===== config.mk =====
export PLATFORM = ihp-sg13g2
export DESIGN_NAME = synapse_integrator_flat
export DESIGN_NICKNAME = d
export VERILOG_FILES = /design/src/rtl/synapse_integrator_if.sv /design/src/rtl/synapse_integrator.sv /design/src/flat_wrapper.sv
export SDC_FILE = /design/constraint.sdc
export NUM_CORES = 1
export LEC_CHECK = 0
export BUFFER_PORTS_ARGS = -buffer_cell sg13g2_buf_2
export CORE_ASPECT_RATIO = 2
export CORE_MARGIN = 18
export CORE_UTILIZATION = 40
export DETAILED_ROUTE_END_ITERATION = 8
export GPL_TIMING_DRIVEN = 0
export MAX_ROUTING_LAYER = Metal4
export PLACE_DENSITY = 0.57
export SETUP_SLACK_MARGIN = 0.3
export SYNTH_ARGS = -nofsm -noshare
export SYNTH_HDL_FRONTEND = slang
export SYNTH_SLANG_ARGS = --single-unit

===== constraint.sdc =====
create_clock -name clk -period 2.21 [get_ports clk]
set_input_delay 0.221 -clock clk [delete_from_list [all_inputs] [get_ports clk]]
set_output_delay 0.221 -clock clk [all_outputs]
set_load 0.01 [all_outputs]

===== src/rtl/synapse_integrator_if.sv =====
// Handshake and data bundle between a step controller / weight loader and
// the synaptic integrator that feeds the LIF neuron.
interface synapse_integrator_if #(
  parameter int N_INPUTS = 4,
  parameter int AW       = $clog2(N_INPUTS)
) ();
  logic                step;
  logic [N_INPUTS-1:0] spikes_in;
  logic                wr_en;
  logic [AW-1:0]       wr_addr;
  logic [7:0]          wr_data;
  logic [11:0]         current;
  logic                busy;
  logic                done;
  logic                sat;

  modport master (
    output step, spikes_in, wr_en, wr_addr, wr_data,
    input  current, busy, done, sat
  );

  modport slave (
    input  step, spikes_in, wr_en, wr_addr, wr_data,
    output current, busy, done, sat
  );
endinterface


===== src/rtl/synapse_integrator.sv =====
// Time-multiplexed synaptic integrator: per step, decays the held current and
// adds the weight of each spiking input, one input per cycle, saturating at 4095.
module synapse_integrator #(
  parameter int N_INPUTS    = 4,
  parameter int DECAY_SHIFT = 3,
  parameter int AW          = $clog2(N_INPUTS)
) (
  input  logic                 clk,
  input  logic                 reset_n,
  synapse_integrator_if.slave  bus
);
  localparam int CUR_W = 12;
  localparam int WGT_W = 8;
  localparam int IW    = $clog2(N_INPUTS);
  localparam logic [CUR_W-1:0] CUR_MAX = '1;

  typedef enum logic [1:0] {IDLE, ACCUM, UPDATE} state_t;

  state_t              state, state_nxt;
  logic [WGT_W-1:0]    weight [N_INPUTS];
  logic [N_INPUTS-1:0] spk_lat;
  logic [CUR_W-1:0]    acc;
  logic [CUR_W-1:0]    current_r;
  logic [IW-1:0]       idx;
  logic                sat_lat, sat_r, busy_r, done_r;
  logic                accept, last;
  logic [CUR_W:0]      add_res;

  // Returns {clipped, result}; the 13-bit sum can only overflow into bit 12.
  function automatic logic [CUR_W:0] sat_add(input logic [CUR_W-1:0] a,
                                             input logic [WGT_W-1:0] w);
    logic [CUR_W:0] s;
    s = {1'b0, a} + {{(CUR_W-WGT_W+1){1'b0}}, w};
    if (s[CUR_W]) return {1'b1, CUR_MAX};
    return {1'b0, s[CUR_W-1:0]};
  endfunction

  function automatic logic [CUR_W-1:0] decay(input logic [CUR_W-1:0] c);
    return c - (c >> DECAY_SHIFT);
  endfunction

  always_comb begin
    state_nxt = state;
    accept    = 1'b0;
    last      = (idx == IW'(N_INPUTS-1));
    case (state)
      IDLE: begin
        if (bus.step) begin
          accept    = 1'b1;
          state_nxt = ACCUM;
        end
      end
      ACCUM:   if (last) state_nxt = UPDATE;
      UPDATE:  state_nxt = IDLE;
      default: state_nxt = IDLE;
    endcase
  end

  assign add_res = sat_add(acc, weight[idx]);

  always_ff @(posedge clk or negedge reset_n) begin
    if (!reset_n) state <= IDLE;
    else          state <= state_nxt;
  end

  always_ff @(posedge clk or negedge reset_n) begin
    if (!reset_n) begin
      spk_lat   <= '0;
      acc       <= '0;
      idx       <= '0;
      sat_lat   <= 1'b0;
      current_r <= '0;
      sat_r     <= 1'b0;
      busy_r    <= 1'b0;
      done_r    <= 1'b0;
    end else begin
      done_r <= 1'b0;
      case (state)
        IDLE: begin
          if (accept) begin
            spk_lat <= bus.spikes_in;
            acc     <= decay(current_r);
            idx     <= '0;
            sat_lat <= 1'b0;
            busy_r  <= 1'b1;
          end
        end
        ACCUM: begin
          if (spk_lat[idx]) begin
            acc <= add_res[CUR_W-1:0];
            if (add_res[CUR_W]) sat_lat <= 1'b1;
          end
          if (!last) idx <= idx + 1'b1;
        end
        UPDATE: begin
          current_r <= acc;
          sat_r     <= sat_lat;
          done_r    <= 1'b1;
          busy_r    <= 1'b0;
        end
        default: ;
      endcase
    end
  end

  // Out-of-range addresses match no entry and are dropped.
  always_ff @(posedge clk or negedge reset_n) begin
    if (!reset_n) begin
      for (int k = 0; k < N_INPUTS; k++) weight[k] <= '0;
    end else begin
      for (int k = 0; k < N_INPUTS; k++)
        if (bus.wr_en && bus.wr_addr == AW'(k)) weight[k] <= bus.wr_data;
    end
  end

  assign bus.current = current_r;
  assign bus.sat     = sat_r;
  assign bus.busy    = busy_r;
  assign bus.done    = done_r;
endmodule


===== src/flat_wrapper.sv =====
// flat-port wrapper written by rule: the top's interface ports become plain ports
module synapse_integrator_flat 
#(
  parameter int N_INPUTS    = 4,
  parameter int DECAY_SHIFT = 3,
  parameter int AW          = $clog2(N_INPUTS)
)
  (clk, reset_n, bus_step, bus_spikes_in, bus_wr_en, bus_wr_addr, bus_wr_data, bus_current, bus_busy, bus_done, bus_sat);
  synapse_integrator_if #(.N_INPUTS(N_INPUTS), .AW(AW)) bus_i ();
  input  logic clk;
  input  logic reset_n;
  input wire logic [$bits(bus_i.step)-1:0] bus_step;
  input wire logic [$bits(bus_i.spikes_in)-1:0] bus_spikes_in;
  input wire logic [$bits(bus_i.wr_en)-1:0] bus_wr_en;
  input wire logic [$bits(bus_i.wr_addr)-1:0] bus_wr_addr;
  input wire logic [$bits(bus_i.wr_data)-1:0] bus_wr_data;
  output wire logic [$bits(bus_i.current)-1:0] bus_current;
  output wire logic [$bits(bus_i.busy)-1:0] bus_busy;
  output wire logic [$bits(bus_i.done)-1:0] bus_done;
  output wire logic [$bits(bus_i.sat)-1:0] bus_sat;
  assign bus_i.step = bus_step;
  assign bus_i.spikes_in = bus_spikes_in;
  assign bus_i.wr_en = bus_wr_en;
  assign bus_i.wr_addr = bus_wr_addr;
  assign bus_i.wr_data = bus_wr_data;
  assign bus_current = bus_i.current;
  assign bus_busy = bus_i.busy;
  assign bus_done = bus_i.done;
  assign bus_sat = bus_i.sat;
  synapse_integrator #(.N_INPUTS(N_INPUTS), .DECAY_SHIFT(DECAY_SHIFT), .AW(AW)) u_core (.clk(clk), .reset_n(reset_n), .bus(bus_i));
endmodule

==> results.cfg, run 1 <==
[clock_tree]
cts_tree = built
cts_num_sinks = 68
clock_path_buffers = 2
cts-root-buf = buf_8
clk_pin_slew_ns = 0.03
htree_levels = 4
clk-insertion-delay-late_ns = 0.30
cts_made_buffers = 17

[logic_synthesis]
synth_seq_area_share_pct = 47.9
synth_seq_cells = 68
synth.most_common_cell = dfrbpq_1
synthCells = 392
ys.flop_type = dfrbpq_1
synth_top_area_share_pct = 47.9
synthTopCellsByArea = dfrbpq_1 48%, mux2_1 9.9%, o21ai_1 5.5%, mux4_1 4.4%, nand2_1 3.2%
ys_types = 32
synth_common_cells = 68 x dfrbpq_1, 42 x o21ai_1, 38 x mux2_1, 31 x nand2_1, 27 x nor2_1
synth_fp_nets = 410
netlist_area_mm2 = 0.00695
syn_avg_cell_area_um2 = 17.7
synth_warnings = 1
synth_largest_area_cell = dfrbpq_1

[pwr]
p_switching_w = 0.00212
p_int_w = 0.00480
seqPwrFrac_pct = 34.7
clockPowerShare_pct = 22.3
swShare_pct = 30.6
ir_worst_vdd_uv = 6710
comb_power_share_pct = 43.0
pwr_density_cell_mw_per_mm2 = 800
power.total_w = 0.00692
leakage_nw = 593

[job]
max_cap_violations = 0

[drt]
antenna_left = 0
dr.pass1.iters = 4
post_drt_wl_per_cell_um = 27.2
vias = 3284
wirelength_um = 13900
vias_per_cell = 6.41
drcViolationCount = 0
drt_iter0_drc = 206

[timing]
setup_ws_ns = -0.00671
drv_fanout = 1
tightest_slew_ns = 0.327
rsz0062_at_grt = true
slew_violations = 0
period_share_pct = 100
skew_ns = 0.00873
setup_violations = 3
max_slew_margin_pct = 86.9
hold_viol = 0
post-route-min-period_ns = 2.22
fin_setup_tns_ns = -0.0160
clock.fmax_mhz = 451

[place]
io_buffers = 32
gp_routability_congestion = 0.589
dp_hpwl_um = 10600
placedCellCount = 446

[worst_setup_path]
path_cells = buf_16 > mux4_1 > a22oi_1 > buf_1 > or3_2 > a21oi_2 > a221oi_1 > buf_2 > buf_1 > nor3_2 > a22oi_1 > o21ai_1 > buf_8 > buf_16 > o21ai_1 > a221oi_1
critPathKind = flop to flop
crit_path_top_delay_cell = or3_2
critPathMaxStageDelay_ns = 0.21
cp_num_cells = 16
crit_path_end = u_core.acc[2]
crit_family = compound AO/OA/AOI/OAI gates
cp-startpoint = u_core.idx[0]
r2r-end = u_core.acc[2]
r2r_slack_ns = -0.007
critPathMaxFanout = 8
cp-end-kind = flop
reg2regPathDepth = 16
cp-start-kind = flop
critical_path_buf_inv_count = 6
r2r-start = u_core.idx[0]
crit_required_ns = 2.36
cp.arrival_ns = 2.37

[final_layout]
drive_above_1_share_pct = 15.8
diodes = 0
final_cells = 512
fin_nets = 520
area_delta_synth_final_pct = 24.5

[global_routing]
grt-ovfl-total = 0
antenna_found_initial = 0
grt_pass1_wl_um = 21900
track_usage_pct = 9.72
grt_pass1_vias = 3257
grt_max_degree = 17

[floorplanning]
fp-row-count = 49
die-area_mm2 = 0.0287
core_region_area_mm2 = 0.0172
fp.dieH_um = 222
initial_utilization_pct = 40.5
dieWidth_um = 129
nWellTaps = 0
io_pins = 33

[run_status]
outcome = finished with violations
violations = max-fanout violations, negative setup slack

[hold_path]
hold_path.class = input pin to flop
hold_depth = 2
## area by class of cell
class | instances | area, um^2
multi-input cells | 274 | 3240
fillers | 973 | 8510
clock buffers | 17 | 749
clock inverters | 12 | 65.3
repair buffers | 91 | 846
inverters | 24 | 131
plain buffers | 26 | 287
flip-flops and latches | 68 | 3330
## layer usage
layer / wire [um] / vias up / global-route usage, %
Metal3: 4720 / 116 / 8.32
Metal5: 0 / - / -
Metal1: - / 1668 / -
Metal4: 800 / 0 / 0.257
Metal2: 8380 / 1500 / 21.0
## flip-flops by register name (all words and copies together) (netlist names), 2 cells and up
signal	cells
u_core.bus.current	12
u_core.idx	2
u_core.state	2
u_core.acc	12
u_core.spk_lat	4
u_core.weight	32
## stage by stage
| stage | worst slack, ns | cell area, um^2 | utilization [%] | hold WS, ns |
|---|---|---|---|---|
| floorplan | 0.276 | 6950 | - | 0.262 |
| global placement | -0.159 | 7240 | 42.2 | 0.278 |
| detailed placement | -0.569 | 7400 | 43.2 | 0.286 |
| CTS | 0.0705 | 8520 | 49.6 | 0.116 |
| global route | -0.134 | 8650 | 50.4 | 0.108 |
| finish | -0.00671 | 8650 | 50.4 | 0.126 |
## cell usage in the layout (no fill, tap or decap), types with 13 or more instances in the layout
master    Yosys  routed
nand3_1      13      13
mux2_1       38      38
a21oi_1      20      18
inv_1        24      36
buf_16        1      19
o21ai_1      42      42
nand2_1      31      31
buf_1        19      67
buf_2         2      40
xnor2_1      15      15
nor2_1       27      25
dfrbpq_1     68      66
## worst min path at each step
stage | endpoint | start | slack, ns
floorplan | u_core.sat_lat | u_core.sat_lat | 0.26
global placement | u_core.sat_lat | u_core.sat_lat | 0.28
detailed placement | u_core.bus.busy | u_core.bus.busy | 0.29
CTS | u_core.spk_lat[3] | bus_spikes_in[3] | 0.12
global route | u_core.spk_lat[3] | bus_spikes_in[3] | 0.11
finish | u_core.spk_lat[3] | bus_spikes_in[3] | 0.13
## power groups by stage
stage,combinational [W],clock [W],sequential (W)
finish,0.00298,0.00154,0.00241
global route,0.00327,0.00162,0.00245
CTS,0.00281,0.00156,0.00241
detailed placement,0.00249,0,0.00242
global placement,0.00241,0,0.00241
floorplan,0.00189,0,0.00238
## cells by family after synthesis
kind of cell           after synthesis  synth area share (%)
flip-flops                          68                  47.9
XOR/XNOR                            21                  4.38
multiplexers                        46                  14.3
buffers and inverters               50                  6.00
AO/OA/AOI/OAI                       85                  12.5
AND/OR/NAND/NOR                    122                  14.9
## repair_timing
action	4_1_cts	5_1_grt
setup buffers	26	11
endpoints found under the setup margin	13	13
pin swaps	16	16
hold buffers	0	0
resized for setup	16	9
endpoints found under the hold margin	0	0
Power figures use the tool's default switching activity.
==> run 2, diff against run 1 <==
CORE_UTILIZATION = 60   (was 40)
PLACE_DENSITY = 0.81   (was 0.57)
==> run 2 against run 1 <==
  * The run still ends with max-fanout violations, negative setup slack unresolved
  * Clock power hardly changed
  * Combinational power is 8.7% higher
  * Highest routed layer unchanged
  * Clock-buffer cell count stayed put
  * Flip-flop and latch count stayed put
  * Utilization is 25 points higher
  * Critical endpoint is now u_core.acc[7]
  * Final area is 0.19% higher
  * Clock skew hardly changed
  * Power is 4.2% higher
  * Wire length is 6.9% higher
  * Worst setup slack worse by 0.12 ns
  * Sequential share of layout area is 0.073 points lower
  * Largest cell class unchanged
  * Sequential power hardly changed
==> results.cfg, run 2 (same netlist as run 1, synthesis figures left out) <==
[timing]
slew_violations = 0
tightest_slew_ns = 0.320
skew_ns = 0.00898
hold_viol = 0
post-route-min-period_ns = 2.34
clock.fmax_mhz = 428
max_slew_margin_pct = 87.2
setup_ws_ns = -0.126
setup_violations = 9
rsz0062_at_grt = true
drv_fanout = 1
period_share_pct = 106

[pwr]
pwr_density_cell_mw_per_mm2 = 832
ir_worst_vdd_uv = 8560
power.total_w = 0.00721
leakage_nw = 253

[final_layout]
diodes = 0
nFillCells = 461
multi_input_area_mm2 = 0.00323
fin_util_pct = 75.6
top_register = u_core.weight
final_cell_mix = 66 x dfrbpq_1, 54 x buf_1, 42 x o21ai_1, 40 x buf_2, 38 x mux2_1
final_common_cell = dfrbpq_1
drive_above_1_share_pct = 17.0
area_delta_synth_final_pct = 24.7
fin_nets = 513
final_cells = 505
largest_register_ffs = 32
register_area_mm2 = 0.00333

[clock_tree]
cts-root-buf = buf_8
clk_pin_slew_ns = 0.03
cts_tree = built
clock_path_buffers = 2
cts_made_buffers = 17
clk-insertion-delay-late_ns = 0.30
htree_levels = 4
cts_num_sinks = 68

[drt]
drcViolationCount = 0
vias = 3495
drt_iter0_drc = 264
vias_per_cell = 6.92
post_drt_wl_per_cell_um = 29.4
wirelength_um = 14900
dr.pass1.iters = 5
antenna_left = 0

[worst_setup_path]
critPathMaxFanout = 5
crit_family = buffers and inverters
cp.arrival_ns = 2.50
crit_path_top_delay_cell = mux4_1
r2r-end = u_core.acc[7]
r2r-start = u_core.idx[0]
cp_num_cells = 20
crit_path_end = u_core.acc[7]
cp-startpoint = u_core.idx[0]
critical_path_buf_inv_count = 12
cp-start-kind = flop
crit_required_ns = 2.38
reg2regPathDepth = 20
critPathMaxStageDelay_ns = 0.27
cp-end-kind = flop
r2r_slack_ns = -0.13
critPathKind = flop to flop
cp_common_cell = buf_1
path_cells = buf_16 > buf_2 > mux4_1 > buf_1 > a22oi_1 > inv_1 > a221oi_1 > buf_2 > buf_1 > nor3_2 > buf_1 > buf_2 > buf_1 > buf_1 > buf_2 > buf_8 > nor2b_2 > nand3_1 > o21ai_1 > a21oi_1

[job]
max_cap_violations = 0

[global_routing]
grt_max_degree = 17
antenna_found_initial = 0
grt-ovfl-total = 0
grt_pass1_vias = 3273
grt_pass1_wl_um = 22000
track_usage_pct = 13.2

[floorplanning]
core_region_area_mm2 = 0.0115
io_pins = 33
initial_utilization_pct = 60.6
fp.dieH_um = 188
fp-row-count = 40
dieWidth_um = 112
nWellTaps = 0
die-area_mm2 = 0.0211

[run_status]
outcome = finished with violations
violations = max-fanout violations, negative setup slack

[place]
io_buffers = 32
placedCellCount = 445
gp_routability_congestion = 0.606
dp_hpwl_um = 9780

[hold_path]
hold_path.class = input pin to flop
-- run 2: cell types whose count changed in the layout (fill, tap and decap cells not counted), sizes merged --
cell	previous run	this run
buf	134	127
-- run 2: worst min-delay path by stage --
stage                           from           endpoint  slack [ns]  cells past startpoint
global placement      u_core.sat_lat     u_core.sat_lat        0.28                      2
CTS                 bus_spikes_in[1]  u_core.spk_lat[1]        0.11                      2
detailed placement    u_core.sat_lat     u_core.sat_lat        0.28                      2
global route        bus_spikes_in[1]  u_core.spk_lat[1]        0.11                      2
floorplan             u_core.sat_lat     u_core.sat_lat        0.26                      2
finish              bus_spikes_in[3]  u_core.spk_lat[3]        0.12                      2
-- run 2: power by group --
part	internal [W]	total (W)	switching [W]
Clock	0.00110	0.00154	0.000445
Sequential	0.00222	0.00243	0.000201
Combinational	0.00162	0.00324	0.00162
-- run 2: per-layer routing --
metal   vias to the layer above  track usage [%]  wire length (um)
Metal5                        -                -                 0
Metal4                        0            0.859              1510
Metal3                      221             11.4              4770
Metal2                     1621             27.7              8590
Metal1                     1653                -                 -
-- run 2: layout make-up --
| cell class | instances | area share [%] |
|---|---|---|
| inverters | 24 | 1.51 |
| flip-flops and latches | 68 | 38.5 |
| clock inverters | 12 | 0.753 |
| multi-input cells | 274 | 37.3 |
| plain buffers | 26 | 3.31 |
| clock buffers | 17 | 8.64 |
| repair buffers | 84 | 10.0 |
-- run 2: what timing repair did --
action	in CTS	in global routing
hold buffers	0	0
gates resized for setup	19	17
setup buffers	24	7
endpoints found under the setup margin	13	13
pin swaps	16	19
-- run 2: per-stage QoR --
stage	setup WS (ns)	setup TNS, ns	cell area, um^2	hold WS (ns)
after detailed placement	-0.512	-3.87	7400	0.276
after CTS	0.0258	0	8500	0.115
final	-0.126	-0.572	8670	0.118
after global routing	-0.229	-1.47	8670	0.108
after global placement	-0.0678	-0.263	7240	0.276
after floorplan	0.276	0	6950	0.262
==> run 3, diff against run 2 <==
--- a/config.mk
+++ b/config.mk
@@ -14,4 +14,5 @@
 export MAX_ROUTING_LAYER = Metal4
 export PLACE_DENSITY = 0.81
+export RECOVER_POWER = 50
 export SETUP_SLACK_MARGIN = 0.3
 export SYNTH_ARGS = -nofsm -noshare
==> constraint.sdc (replaced) <==
create_clock -name clk -period 2.21 [get_ports clk]
set_input_delay 0.442 -clock clk [delete_from_list [all_inputs] [get_ports clk]]
set_output_delay 0.442 -clock clk [all_outputs]
set_load 0.01 [all_outputs]
==> run 3 against run 2 <==
  * The flow still finishes with violations (max-fanout violations, negative setup slack)
  * Clock-buffer cell count did not move
  * Wire length down 0.36%
  * Die area unchanged
  * Flip-flop and latch count stayed put
  * Worst setup slack better by 0.0020 ns
  * First-iteration DRC count grew 7.6%
  * Maximum frequency hardly changed
  * Largest cell class unchanged
  * Highest routed layer unchanged
==> results.cfg, run 3 (same netlist as run 1, synthesis figures left out) <==
[drt]
wl_metal2_um = 8560
post_drt_wl_per_cell_um = 29.3
dr.pass1.iters = 5
antenna_left = 0
wl_metal4_um = 1510
route.metal3.wl_um = 4750
vias_per_cell = 6.90
drt_iter0_drc = 284
wirelength_um = 14800
drcViolationCount = 0
vias = 3487
routed.top_layer = Metal4

[worst_setup_path]
cp.arrival_ns = 2.51
r2r-start = u_core.idx[0]
cp-end-kind = flop
cp-start-kind = flop
reg2regPathDepth = 21
critPathMaxFanout = 5
crit_required_ns = 2.38
r2r-end = u_core.acc[7]
critPathKind = flop to flop
r2r_slack_ns = -0.12

[clock_tree]
cts_num_sinks = 68
clk-insertion-delay-late_ns = 0.30
clock_path_buffers = 2
clk_pin_slew_ns = 0.03
cts_hold_buf = 0
cts_made_buffers = 17
htree_levels = 4
cts-root-buf = buf_8
cts_tree = built

[final_layout]
drive_above_1_share_pct = 14.3
diodes = 0
top_register = u_core.weight
final_cells = 505
register_area_mm2 = 0.00333
largest_register_ffs = 32
multi_input_area_mm2 = 0.00323
nFillCells = 469
final_cell_mix = 67 x buf_1, 66 x dfrbpq_1, 42 x o21ai_1, 38 x mux2_1, 36 x inv_1
final_common_cell = buf_1
area_delta_synth_final_pct = 24.3
fin_nets = 513

[global_routing]
track_usage_pct = 13.2
grt_pass1_vias = 3273
grt-ovfl-total = 0
grt_max_degree = 17
antenna_found_initial = 0
grt_pass1_wl_um = 22000

[pwr]
p_int_w = 0.00493
pwr_density_cell_mw_per_mm2 = 833
p_switching_w = 0.00227
ir_worst_vdd_uv = 8570
seqPwrFrac_pct = 33.7
clockPowerShare_pct = 21.4
comb_power_share_pct = 44.9
swShare_pct = 31.5
leakage_nw = 253

[hold_path]
hold_depth = 2
worstHoldStart = u_core.sat_lat
hold_path.class = flop to flop
min_to = u_core.sat_lat

[place]
gp_routability_congestion = 0.606
placedCellCount = 445
io_buffers = 32
dp_hpwl_um = 9780

[floorplanning]
core_region_area_mm2 = 0.0115
dieWidth_um = 112
die-area_mm2 = 0.0211
initial_utilization_pct = 60.6
fp-row-count = 40
fp.dieH_um = 188
io_pins = 33
nWellTaps = 0

[timing]
tightest_slew_ns = 0.325
whs_ns = 0.280
setup_ws_ns = -0.124
clock.fmax_mhz = 428
hold_viol = 0
setup_violations = 8
skew_ns = 0.0124
max_slew_margin_pct = 87.0
period_share_pct = 106
rsz0062_at_grt = true
slew_violations = 0
post-route-min-period_ns = 2.33
drv_fanout = 1

[run_status]
outcome = finished with violations
violations = max-fanout violations, negative setup slack

[job]
max_cap_violations = 0
## run 3: layout make-up
cell class / instances / share of cell area [%]
multi-input combinational: 274 / 37.4
timing repair buffer: 84 / 9.83
clock buffer: 17 / 8.67
sequential: 68 / 38.6
clock inverter: 12 / 0.756
buffer: 26 / 3.30
inverter: 24 / 1.51
## run 3: worst max-delay path, cell delays in order, from the launching register on
cell,delay [ns]
dfrbpq_2,0.21
buf_16,0.09
mux4_1,0.25
buf_1,0.09
nor2_2,0.09
o21ai_1,0.11
a21o_1,0.14
buf_8,0.08
a221oi_1,0.13
buf_2,0.12
buf_1,0.08
nor3_2,0.04
buf_1,0.08
buf_2,0.07
buf_1,0.07
buf_1,0.06
buf_2,0.08
buf_8,0.08
nor2b_2,0.08
nand3_1,0.09
o21ai_1,0.11
a21oi_1,0.06
## run 3: worst max path at each step
stage / startpoint / end / slack (ns) / depth (start not counted)
2_1_floorplan: u_core.idx[0] / u_core.acc[6] / 0.28 / 13
3_3_place_gp: u_core.idx[0] / u_core.acc[2] / -0.07 / 13
3_5_place_dp: u_core.idx[0] / u_core.acc[3] / -0.51 / 15
4_1_cts: u_core.idx[0] / u_core.acc[0] / 0.03 / 15
5_1_grt: u_core.idx[0] / u_core.acc[8] / -0.23 / 20
6_report: u_core.idx[0] / u_core.acc[7] / -0.12 / 21
## run 3: per-layer routing
layer | up-vias | GRT usage (%)
Metal1 | 1653 | -
Metal2 | 1623 | 27.7
Metal3 | 211 | 11.4
Metal4 | 0 | 0.859
Metal5 | - | -
## run 3: power groups by stage
| stage | clock network, W | registers, W | logic (W) |
|---|---|---|---|
| after CTS | 0.00155 | 0.00241 | 0.00279 |
| final | 0.00154 | 0.00242 | 0.00323 |
| after floorplan | 0 | 0.00238 | 0.00189 |
| after global placement | 0 | 0.00240 | 0.00235 |
| after detailed placement | 0 | 0.00241 | 0.00246 |
| after global routing | 0.00161 | 0.00246 | 0.00346 |
## run 3: stage by stage
| step | TNS (ns) | setup WS [ns] | power (W) | utilization (%) | cell area (um^2) |
|---|---|---|---|---|---|
| after floorplan | 0 | 0.276 | 0.00428 | - | 6950 |
| after global placement | -0.263 | -0.0678 | 0.00475 | 63.2 | 7240 |
| after detailed placement | -3.87 | -0.512 | 0.00488 | 64.5 | 7400 |
| after CTS | 0 | 0.0258 | 0.00675 | 74.1 | 8500 |
| after global routing | -1.49 | -0.230 | 0.00752 | 75.4 | 8640 |
| final | -0.509 | -0.124 | 0.00719 | 75.4 | 8640 |
## run 3: what timing repair did
| action | CTS | global route |
|---|---|---|
| gates resized for setup | 19 | 17 |
| setup endpoints to repair | 13 | 13 |
| pin swaps | 16 | 19 |
| setup buffers | 24 | 7 |
